===== config.mk =====
export PLATFORM = asap7
export DESIGN_NAME = vram_arbiter
export DESIGN_NICKNAME = d
export VERILOG_FILES = /design/src/rtl/vram_arbiter.sv
export SDC_FILE = /design/constraint.sdc
export NUM_CORES = 1
export LEC_CHECK = 0
export ABC_AREA = 1
export BUFFER_PORTS_ARGS = -buffer_cell BUFx2_ASAP7_75t_R
export CORE_MARGIN = 1
export CORE_UTILIZATION = 25
export CORNER = TC
export DETAILED_ROUTE_END_ITERATION = 8
export PLACE_DENSITY = 0.49
export SYNTH_ARGS = -nofsm -noshare
export SYNTH_HDL_FRONTEND = slang
export SYNTH_SLANG_ARGS = --single-unit

===== constraint.sdc =====
# times in ps, capacitances in fF
create_clock -name clk -period 280 [get_ports clk]
set_input_delay 42 -clock clk [delete_from_list [all_inputs] [get_ports clk]]
set_output_delay 42 -clock clk [all_outputs]
set_load 0.5 [all_outputs]

===== src/rtl/vram_arbiter.sv =====
// Port-B arbiter for the frame-buffer RAM: display fetcher has priority, host shares the rest.
// Optional starvation guard for the host: define VRAM_ARB_STARVE_GUARD_EN.
module vram_arbiter #(
    parameter int ADDR_W       = 17,
    parameter int RD_LATENCY   = 2,
    parameter int MAX_DISP_RUN = 8
) (
    input  logic              clk,
    input  logic              rst,
    input  logic              disp_req,
    input  logic [ADDR_W-1:0] disp_addr,
    output logic              disp_gnt,
    output logic              disp_rvalid,
    output logic [31:0]       disp_rdata,
    input  logic              host_req,
    input  logic              host_we,
    input  logic [ADDR_W-1:0] host_addr,
    input  logic [3:0]        host_be,
    input  logic [31:0]       host_wdata,
    output logic              host_gnt,
    output logic              host_rvalid,
    output logic [31:0]       host_rdata,
    output logic [ADDR_W-1:0] address_b,
    output logic [3:0]        byteena_b,
    output logic [31:0]       data_b,
    output logic              wren_b,
    input  logic [31:0]       q_b
);

    generate
        if (RD_LATENCY < 1 || RD_LATENCY > 4 || MAX_DISP_RUN < 1 || MAX_DISP_RUN > 255) begin : g_param_check
            $error("vram_arbiter: parameter out of legal range");
        end
    endgenerate

    logic                  host_pri;
    logic                  rd_push;
    logic [RD_LATENCY-1:0] vld_p;
    logic [RD_LATENCY-1:0] own_p;

    // Grants are combinational; host_pri only ever rises in the guard build.
    assign disp_gnt = rst & disp_req & ~(host_pri & host_req);
    assign host_gnt = rst & host_req & (~disp_req | host_pri);
    assign rd_push  = disp_gnt | (host_gnt & ~host_we);

`ifdef VRAM_ARB_STARVE_GUARD_EN
    typedef enum logic {DISP_PRI, HOST_TURN} state_t;

    state_t     state;
    logic [7:0] run_cnt;
    logic [7:0] run_nxt;

    assign host_pri = (state == HOST_TURN);
    assign run_nxt  = run_cnt + 8'd1;

    always_ff @(posedge clk or negedge rst) begin
        if (!rst) begin
            state   <= DISP_PRI;
            run_cnt <= '0;
        end else begin
            case (state)
                DISP_PRI: begin
                    if (host_gnt || !host_req) begin
                        run_cnt <= '0;
                    end else if (disp_gnt) begin
                        run_cnt <= run_nxt;
                        if (run_nxt == 8'(MAX_DISP_RUN))
                            state <= HOST_TURN;
                    end
                end
                HOST_TURN: begin
                    if (host_gnt || !host_req) begin
                        state   <= DISP_PRI;
                        run_cnt <= '0;
                    end
                end
                default: begin
                    state   <= DISP_PRI;
                    run_cnt <= '0;
                end
            endcase
        end
    end
`else
    assign host_pri = 1'b0;
`endif

    // Stage p0: issue the winning access onto port B and tag it for return routing.
    always_ff @(posedge clk or negedge rst) begin
        if (!rst) begin
            address_b <= '0;
            byteena_b <= 4'b1111;
            data_b    <= '0;
            wren_b    <= 1'b0;
            vld_p     <= '0;
            own_p     <= '0;
        end else begin
            wren_b <= 1'b0;
            if (disp_gnt) begin
                address_b <= disp_addr;
                byteena_b <= 4'b1111;
            end else if (host_gnt) begin
                address_b <= host_addr;
                if (host_we) begin
                    byteena_b <= host_be;
                    data_b    <= host_wdata;
                    wren_b    <= 1'b1;
                end else begin
                    byteena_b <= 4'b1111;
                end
            end
            vld_p[0] <= rd_push;
            own_p[0] <= host_gnt;
            for (int k = 1; k < RD_LATENCY; k++) begin
                vld_p[k] <= vld_p[k-1];
                own_p[k] <= own_p[k-1];
            end
        end
    end

    // Stage p(RD_LATENCY): capture q_b into the owner's return register.
    always_ff @(posedge clk or negedge rst) begin
        if (!rst) begin
            disp_rvalid <= 1'b0;
            host_rvalid <= 1'b0;
            disp_rdata  <= '0;
            host_rdata  <= '0;
        end else begin
            disp_rvalid <= 1'b0;
            host_rvalid <= 1'b0;
            if (vld_p[RD_LATENCY-1]) begin
                if (own_p[RD_LATENCY-1]) begin
                    host_rvalid <= 1'b1;
                    host_rdata  <= q_b;
                end else begin
                    disp_rvalid <= 1'b1;
                    disp_rdata  <= q_b;
                end
            end
        end
    end

endmodule


== Yosys cells after proc, flatten, opt, wreduce, memory -nomap -nowiden ==
Index checks and enable logic that the tools add are counted.

* Muxes and demuxes: 12
* Bitwise logic cells: 9
* Reductions and logical operators: 4

{| class="wikitable"
|+ Operator list
! operator !! number
|-
| 17-bit two-way mux || 2
|-
| 4-bit two-way mux || 3
|-
| 1-bit two-way mux || 7
|-
| 1-bit AND || 4
|-
| 1-bit NOT || 4
|-
| 2-bit AND reduction || 2
|-
| 3-bit AND reduction || 1
|-
| 2-bit nonzero test || 1
|-
| 1-bit bitwise OR || 1
|}

* Flip-flop bits (word level): 124
* Input port bits: 107
* Output and inout port bits: 122
* Word-level logic and storage cells: 35

== Longest topological paths before layout ==
Gate-level depths: netlist (run 1).

* Depth in word-level cells: 4
* Gate-level depth with buffers: 6
* Mapped depth without buffers: 4

== Worst setup path before layout (run 1) ==
OpenSTA, ideal clock, no wires.

* Path kind: register to register
* Start point: register own_p[1]
* End point: register disp_rdata[14]
* Library setup time: 25.8 ps
* Arrival time: 181.2 ps
* Required time: 254.2 ps
* Slack: 73.0 ps
* Cell stages (with the launch flop): 7
* Clock period less this slack: 207.0 ps
* Path through: DFFASRHQNx1 -> INVx1 -> OR2x2 -> BUFx3 -> BUFx3 -> NOR2x1 -> AOI21x1

* Longest elaborated chain between the ends: 2

{| class="wikitable"
|+ RTL lines
! what !! RTL line !! text
|-
| start, declared || 39 || <nowiki>logic [RD_LATENCY-1:0] own_p;</nowiki>
|-
| start signal, assigned by index || 116 || <nowiki>own_p[k] <= own_p[k-1];</nowiki>
|-
| 1-bit NOT (no line) || -- ||
|-
| 2-bit AND reduction (no line) || -- ||
|-
| end signal, assigned || 137 || <nowiki>disp_rdata <= q_b;</nowiki>
|-
| end, declared || 14 || <nowiki>output logic [31:0] disp_rdata,</nowiki>
|}

No other way between the ends.
A chain may end at the register's enable or synchronous reset.

== Worst setup path in the final report (run 1) ==
* Start point: input port rst
* End point: output port disp_gnt

* Longest elaborated chain between the ends: 1

{| class="wikitable"
|+ RTL lines
! what !! RTL line !! text
|-
| start, declared || 9 || <nowiki>input logic rst,</nowiki>
|-
| 1-bit AND || 42 || <nowiki>assign disp_gnt = rst & disp_req & ~(host_pri & host_req);</nowiki>
|-
| end, declared || 12 || <nowiki>output logic disp_gnt,</nowiki>
|}

No other way between the ends.

==> results of run 1 <==
sequential cells by signal, summed over array words and instances (netlist names):
register and count:
address_b 17, byteena_b 4, data_b 32, disp_rdata 32, disp_rvalid 1, host_rdata 32, host_rvalid 1, own_p 2
vld_p 2, wren_b 1
per-layer routing:
| layer | GRT usage (%) | wire length [um] | vias to the layer above |
|---|---|---|---|
| M5 | 1.87 | 79 | 0 |
| M2 | 13.7 | 918 | 3776 |
| M7 | 0 | 0 | - |
| M3 | 11.6 | 989 | 374 |
| M1 | - | - | 2855 |
| M6 | 0 | 0 | 0 |
| M4 | 3.65 | 233 | 101 |
through the flow:
stage                     setup WS, ps  total power, W  hold WS, ps  utilization [%]  instances
after floorplan                   73.0        0.000874         15.3                -        759
after global placement            38.1         0.00105         47.2             32.5       1114
after detailed placement          36.8         0.00105         47.7             32.5       1114
after CTS                         29.4         0.00170         4.05             37.8       1336
after global routing              23.1         0.00175         1.61             37.8       1336
final                             29.5         0.00168         7.49             37.8       1336
layout make-up:
class | count | area share (%)
Sequential cell | 124 | 34.3
Clock inverter | 7 | 0.426
Multi-Input combinational cell | 327 | 25.9
Timing Repair Buffer | 441 | 24.1
Inverter | 148 | 4.75
Tap cell | 140 | 2.98
Clock buffer | 25 | 3.55
Tie cell | 124 | 3.96
placed cells by master (no fill, tap or decap):
cell type,synthesis,layout
NOR2x1,101,101
DFFASRHQNx1,124,124
INVx4,0,2
OAI21x1,33,33
NAND2x1,19,19
TIEHIx1,1,124
NAND2x2,32,32
AOI21x1,54,54
NAND3x1,32,32
INVx1,147,147
INVx6,0,1
AND2x4,1,1
BUFx2,15,417
BUFx6f,4,9
INVx3,1,5
AO21x1,32,32
AND2x2,21,21
BUFx3,13,14
OR2x2,1,1
NOR2x2,1,1
BUFx4,0,2
BUFx8,0,5
BUFx10,0,19
worst paths after layout:
| path | to | slack (ps) | depth (start not counted) |
|---|---|---|---|
| worst min-delay path | data_b[27] | 7 | 3 |
| worst max register to register | host_rdata[12] | 66 | 4 |
| worst max-delay path | disp_gnt | 30 | 6 |
| min in group clk | byteena_b[3] | 8 | 5 |
| worst min register to register | vld_p[1] | 44 | 1 |
| max in group asynchronous | byteena_b[0] | 192 | 3 |
critical path: stages:
cell and delay (ps):
BUFx2 17, BUFx4 34, NAND2x2 34, BUFx3 42, INVx1 13, BUFx2 20
cell families after synthesis:
| family | count (synthesis) | share of synthesized area, % |
|---|---|---|
| AO/OA/AOI/OAI | 119 | 14.0 |
| buffers and inverters | 184 | 10.6 |
| flip-flops | 124 | 50.9 |
| other | 1 | 0.0474 |
| AND/OR/NAND/NOR | 208 | 24.4 |
power by group through the flow:
| stage | Combinational [W] | Clock (W) | Sequential (W) |
|---|---|---|---|
| detailed placement | 0.000428 | 0 | 0.000625 |
| floorplan | 0.000256 | 0 | 0.000619 |
| finish | 0.000472 | 0.000589 | 0.000615 |
| CTS | 0.000480 | 0.000604 | 0.000616 |
| global placement | 0.000428 | 0 | 0.000625 |
| global route | 0.000505 | 0.000621 | 0.000621 |
==> flow_metrics.tcl, run 1 <==
set metrics [dict create \
    status "complete, no violations" \
    clk_pin_slew_ps 15 \
    yosysMostFrequentCell "INVx1" \
    gp_congestion 0.540 \
    antenna_cells 0 \
    required_ps 238 \
    tns_ps 0 \
    power_leakage_nw 93.2 \
    rsz0062_at_grt "no" \
    finalCriticalPeriod_ps 250 \
    netlist.area_leader.share_pct 50.9 \
    cp-startpoint "rst" \
    yosysSeqAreaShare_pct 50.9 \
    crit_fanout 11 \
    synthFlopType "DFFASRHQNx1" \
    grt_max_degree 71 \
    r2r-start "own_p[1]" \
    post-cts-setup-buffer-count 0 \
    cts.sinks 124 \
    sw_frac_of_total_pct 30.1 \
    min_path_type "in2async" \
    hold_buffers 190 \
    grt_overflow 0 \
    nets 1290 \
    synth_top_cells_by_area "DFFASRHQNx1 51%, NOR2x1 9.6%, INVx1 7.0%" \
    drc 0 \
    worstSetupEndpointType "output port" \
    numCtsBuffers 17 \
    maxSlewViolCount 0 \
    async_flop_share_pct 100 \
    cts_tree "done" \
    cts_resized 0 \
    grt.total_usage_pct 6.25 \
    area_growth_pct 48.4 \
    seq_power_share_pct 36.7 \
    die_h_um 21.2 \
    grt_pass1_wl_um 3600 \
    syn_inst 636 \
    fin_crit_sh_pct 89.4 \
    ios 229 \
    h-tree-depth 4 \
    relSlewSlack_pct 42.1 \
    viasPerCell 5.32 \
    firstDrtPassIters 4 \
    tightest_slew_ps 185 \
    multiInputGateArea_um2 35.5 \
    fill_cells 1843 \
    postPlaceCellArea_um2 118 \
    maxCapViolations 0 \
    port_buffers 228 \
    dp_hpwl_um 1650 \
    die_w_um 21.2 \
    critPathArrivalTime_ps 208 \
    fmax_mhz 3990 \
    clk_latency_ps 84 \
    cts_buffer_depth 2 \
    power_frac_comb_pct 28.1 \
    netSwitchingPower_w 0.000505 \
    avgSynthCellArea_um2 0.145 \
    start_util_pct 25.5 \
    row_count 70 \
    num_vias 7106 \
    ys_types 19 \
    yosys.area.top_type "DFFASRHQNx1" \
    path_class "in2out" \
    p_int_w 0.00117 \
    finClkSkew_ps 4.89 \
    pwr-share-clk_pct 35.1 \
    crit_path_start_kind "input port" \
    ir_drop_v 0.00317 \
    regArea_um2 47.0 \
    dieArea_um2 450 \
    ys_warn_count 1 \
    synth_common_cells "147 x INVx1, 124 x DFFASRHQNx1, 101 x NOR2x1, 54 x AOI21x1, 33 x OAI21x1" \
    core-area_um2 362 \
    root_buffer "BUFx4" \
    drtAntennaViolNets 0 \
    drt-initial-drc-count 85 \
    finalInstanceArea_um2 137 \
    final_layout_size_suffix_gt1_share_pct 44.3 \
    finalHoldViolCount 0 \
    wire_per_inst_um 1.66 \
    synth-seq-cells 124 \
    wirelength_um 2220 \
    powerDensity_mw_per_mm2 12200 \
    grt_pass1_vias 7285 \
    finalSetupViolations 0 \
    mappedNetlistArea_um2 92.3 \
]
Power figures use the tool's default switching activity.
==> run 2: changes to the inputs <==
--- a/config.mk
+++ b/config.mk
@@ -7,6 +7,8 @@
 export LEC_CHECK = 0
 export ABC_AREA = 1
 export BUFFER_PORTS_ARGS = -buffer_cell BUFx2_ASAP7_75t_R
+export CAP_MARGIN = 20
+export CORE_ASPECT_RATIO = 1.25
 export CORE_MARGIN = 1
 export CORE_UTILIZATION = 25
 export CORNER = TC
==> flow_metrics.tcl, run 2 (synthesized netlist as in run 1, its figures left out) <==
set metrics [dict create \
    drc 0 \
    fmax_mhz 4030 \
    viasPerCell 5.28 \
    row_count 79 \
    reg.largest.list "data_b x32, disp_rdata x32, host_rdata x32" \
    dieArea_um2 450 \
    crit_fanout 17 \
    cts_buffer_depth 2 \
    min_path_type "in2reg" \
    use_m2_pct 12.9 \
    grt.total_usage_pct 6.09 \
    drt-initial-drc-count 106 \
    nets 1214 \
    maxCapViolations 0 \
    powerDensity_mw_per_mm2 13700 \
    slowest_delay_ps 34 \
    root_buffer "BUFx8" \
    pre_cts_ws_ps 34.4 \
    die_w_um 19.2 \
    maxSlewViolCount 0 \
    grt_pass1_vias 6828 \
    numCtsBuffers 17 \
    grt_max_degree 66 \
    wire_per_inst_um 1.69 \
    finClkSkew_ps 5.06 \
    cts.sinks 124 \
    clk_pin_slew_ps 12 \
    tns_ps 0 \
    cp_slowest_cell "BUFx4" \
    fill_cells 1849 \
    relSlewSlack_pct 52.1 \
    gp_congestion 0.522 \
    final_common_cell "BUFx2" \
    worstSetupEndpointType "output port" \
    final_layout_size_suffix_gt1_share_pct 40.5 \
    num_vias 6749 \
    dp_hpwl_um 1570 \
    path_common_cell "BUFx2" \
    utilization_pct 36.6 \
    finalSetupViolations 0 \
    h-tree-depth 4 \
    finalHoldViolCount 0 \
    required_ps 238 \
    die_h_um 23.5 \
    path_class "in2out" \
    multiInputGateArea_um2 35.5 \
    rsz0062_at_grt "no" \
    grtUsagem3_pct 11.4 \
    worstRegToRegCells 5 \
    grt_overflow 0 \
    final_cell_mix "350 x BUFx2, 147 x INVx1, 124 x DFFASRHQNx1, 124 x TIEHIx1, 101 x NOR2x1" \
    post-cts-setup-buffer-count 0 \
    ir_drop_v 0.00500 \
    crit_chain "BUFx2 > BUFx4 > AND2x4 > INVx3 > NOR2x1 > BUFx2" \
    fin_crit_sh_pct 88.6 \
    port_buffers 228 \
    cts_tree "done" \
    drtAntennaViolNets 0 \
    tightest_slew_ps 153 \
    power_leakage_nw 90.6 \
    firstDrtPassIters 3 \
    crit_path_start_kind "input port" \
    grt_pass1_wl_um 3470 \
    whs_ps 3.41 \
    antenna_cells 0 \
    critPathArrivalTime_ps 206 \
    area_growth_pct 44.9 \
    core-area_um2 365 \
    wirelength_um 2160 \
    gr-usage-m4_pct 3.54 \
    ios 229 \
    busiest_layer "M2" \
    status "complete, no violations" \
    regArea_um2 47.0 \
    min_path_cells 4 \
    finalCriticalPeriod_ps 248 \
    start_util_pct 25.3 \
    clk_latency_ps 77 \
    fin_ws_ps 31.9 \
]
run 2: changes by cell type in the layout (fill, tap and decap cells not counted), moves of 3 or more:
| cell | previous run | this run |
|---|---|---|
| BUFx10 | 19 | 5 |
| BUFx16f | 0 | 16 |
| BUFx2 | 417 | 350 |
| BUFx3 | 14 | 6 |
| INVx3 | 5 | 2 |
| INVx4 | 2 | 5 |
run 2: layout make-up:
type                       count  share of cell area [%]
timing repair buffer         365                    20.6
multi-input combinational    327                    26.5
tap                          158                    3.44
clock buffer                  25                    4.93
tie                          124                    4.05
clock inverter                 7                   0.458
inverter                     148                    4.86
sequential                   124                    35.1
run 2: per-stage QoR:
stage          power (W)  instance area, um^2  cells
2_1_floorplan   0.000874                 97.7    759
3_3_place_gp     0.00105                  118   1125
3_5_place_dp     0.00105                  118   1125
4_1_cts          0.00185                  134   1277
5_1_grt          0.00190                  134   1278
6_report         0.00183                  134   1278
run 2: timing repair:
item | CTS | global route
endpoints found under the setup margin | 0 | 0
hold buffers | 120 | 1
gates resized for setup | 0 | 0
endpoints found under the hold margin | 121 | 1
run 2: power by group:
part | switching (W) | total (W) | internal [W]
sequential | 0.0000545 | 0.000616 | 0.000562
combinational | 0.000221 | 0.000454 | 0.000234
clock | 0.000257 | 0.000757 | 0.000500
total | 0.000532 | 0.00183 | 0.00130
run 2: metal layers:
layer	vias to the layer above	part of all wire (%)	wire length (um)
M4	103	12	261
M2	3562	39	838
M7	-	0	0
M1	2703	-	-
M6	0	0	0
M5	0	4.7	102
M3	381	44	958
run 2: critical path, delay by kind of cell:
kind / cells / cell delay (ps)
and+or+nand+nor: 2 / 52
buffers and inverters: 4 / 109
run 2: final timing paths:
path / startpoint / end / slack [ps]
max: rst / host_gnt / 32
min: q_b[11] / disp_rdata[11] / 3
max reg2reg: own_p[1] / disp_rdata[8] / 43
min reg2reg: vld_p[0] / vld_p[1] / 47
max in group asynchronous: rst / byteena_b[2] / 167
min in group asynchronous: rst / data_b[31] / 9
==> run 3: changes to the inputs <==
--- a/config.mk
+++ b/config.mk
@@ -13,7 +13,7 @@
 export CORE_UTILIZATION = 25
 export CORNER = TC
 export DETAILED_ROUTE_END_ITERATION = 8
-export PLACE_DENSITY = 0.49
+export PLACE_DENSITY = 0.51
 export SYNTH_ARGS = -nofsm -noshare
 export SYNTH_HDL_FRONTEND = slang
 export SYNTH_SLANG_ARGS = --single-unit
==> constraint.sdc (replaced) <==
# times in ps, capacitances in fF
create_clock -name clk -period 200 [get_ports clk]
set_input_delay 30 -clock clk [delete_from_list [all_inputs] [get_ports clk]]
set_output_delay 30 -clock clk [all_outputs]
set_load 0.5 [all_outputs]
==> flow_metrics.tcl, run 3 (synthesized netlist as in run 1, its figures left out) <==
set metrics [dict create \
    status "finished, violations left" \
    failed_checks "negative setup slack" \
    pre_cts_ws_ps -1.11 \
    powerDensity_mw_per_mm2 18500 \
    ios 229 \
    drt-initial-drc-count 105 \
    root_buffer "BUFx8" \
    fill_cells 1870 \
    fmax_mhz 4890 \
    finalInstanceArea_um2 155 \
    fin_ws_ps -4.47 \
    gp_congestion 0.523 \
    grt.total_usage_pct 6.47 \
    final_cell_mix "298 x BUFx2, 256 x BUFx3, 126 x INVx1" \
    finClkSkew_ps 5.01 \
    crit_fanout 2 \
    num_vias 7668 \
    cts_tree "done" \
    rsz0062_at_grt "yes" \
    cts_buffer_depth 2 \
    area_growth_pct 67.9 \
    core-area_um2 365 \
    dieArea_um2 450 \
    drc 0 \
    relSlewSlack_pct 33.1 \
    fin_crit_sh_pct 102 \
    antenna_cells 0 \
    regArea_um2 47.0 \
    crit_path_start_kind "flop" \
    numCtsBuffers 17 \
    finalHoldViolCount 0 \
    reg2reg_to "host_rdata[12]" \
    critPathArrivalTime_ps 174 \
    maxCapViolations 0 \
    grt_max_degree 82 \
    drtAntennaViolNets 0 \
    row_count 79 \
    final_common_cell "BUFx2" \
    finalSetupViolations 48 \
    wire_per_inst_um 1.57 \
    r2r-start "own_p[1]" \
    firstDrtPassIters 2 \
    min_path_type "in2async" \
    die_h_um 23.5 \
    multiInputGateArea_um2 35.6 \
    cts.sinks 124 \
    postPlaceCellArea_um2 120 \
    worstRegToRegCells 5 \
    power_leakage_nw 119 \
    die_w_um 19.2 \
    nets 1428 \
    required_ps 170 \
    grt_overflow 0 \
    path_class "reg2out" \
    viasPerCell 5.14 \
    endpoint "disp_rdata[6]" \
    r2r_setup_slack_ps 0.6 \
    dp_hpwl_um 1640 \
    wirelength_um 2350 \
    cp-startpoint "disp_rdata[6]" \
    finalCriticalPeriod_ps 204 \
    start_util_pct 25.3 \
    port_buffers 228 \
    grt_pass1_vias 7620 \
    final_layout_size_suffix_gt1_share_pct 51.7 \
    tightest_slew_ps 214 \
    tns_ps -74.5 \
    worstSetupEndpointType "output port" \
    clk_latency_ps 78 \
    maxSlewViolCount 0 \
    grt_pass1_wl_um 3740 \
    h-tree-depth 4 \
    clk_pin_slew_ps 13 \
    reg.largest.list "data_b x32, disp_rdata x32, host_rdata x32" \
    ir_drop_v 0.00726 \
]
## run 3: final cells by class
class	instances	share of cell area, %
tie	124	3.50
multi-input combinational	327	23.0
clock buffer	19	3.69
sequential	124	30.3
clock inverter	13	1.23
inverter	148	4.40
timing repair buffer	579	30.9
tap	158	2.97
## run 3: stage by stage
step	hold slack (ps)	total power (W)	std cells	util [%]
floorplan	3.33	0.00122	759	-
global placement	47.7	0.00148	1145	32.8
detailed placement	47.5	0.00148	1145	32.8
CTS	0.411	0.00282	1451	41.3
global route	0.787	0.00297	1492	42.4
finish	4.19	0.00286	1492	42.4
## run 3: how the worst min path moves through the flow
| stage | startpoint | end | slack (ps) | cells past startpoint |
|---|---|---|---|---|
| after global placement | vld_p[0] | vld_p[1] | 48 | 1 |
| after CTS | host_be[3] | byteena_b[3] | 0.4 | 5 |
| after detailed placement | vld_p[0] | vld_p[1] | 48 | 1 |
| after global routing | host_be[3] | byteena_b[3] | 0.8 | 5 |
| final | rst | data_b[0] | 4 | 3 |
| after floorplan | rst | byteena_b[0] | 3 | 0 |
## run 3: metal layers
metal / wire length, um / vias up / share of wire [%] / GRT usage [%]
M7: 0 / - / 0 / 0
M6: 0 / 0 / 0 / 0
M5: 91 / 0 / 3.9 / 2.16
M4: 259 / 99 / 11 / 3.79
M3: 1090 / 362 / 46 / 12.4
M2: 911 / 4076 / 39 / 13.6
M1: - / 3131 / - / -
## run 3: worst max-delay path, cell delays in order (launching register included)
cell and delay (ps):
DFFASRHQNx1 64, INVx1 14, BUFx3 18
## run 3: timing repair
action	in CTS	in global routing
setup buffers	84	39
endpoints found under the hold margin	122	1
gates resized for setup	140	12
setup endpoints to repair	118	172
pin swaps	0	1
hold buffers	190	1
cloned	0	1
## run 3: where the power goes
part | total [W] | switching [W] | leakage (nW) | internal (W)
sequential | 0.000856 | 0.0000698 | 21.7 | 0.000786
combinational | 0.000957 | 0.000380 | 87.0 | 0.000576
clock | 0.00105 | 0.000405 | 10.6 | 0.000642
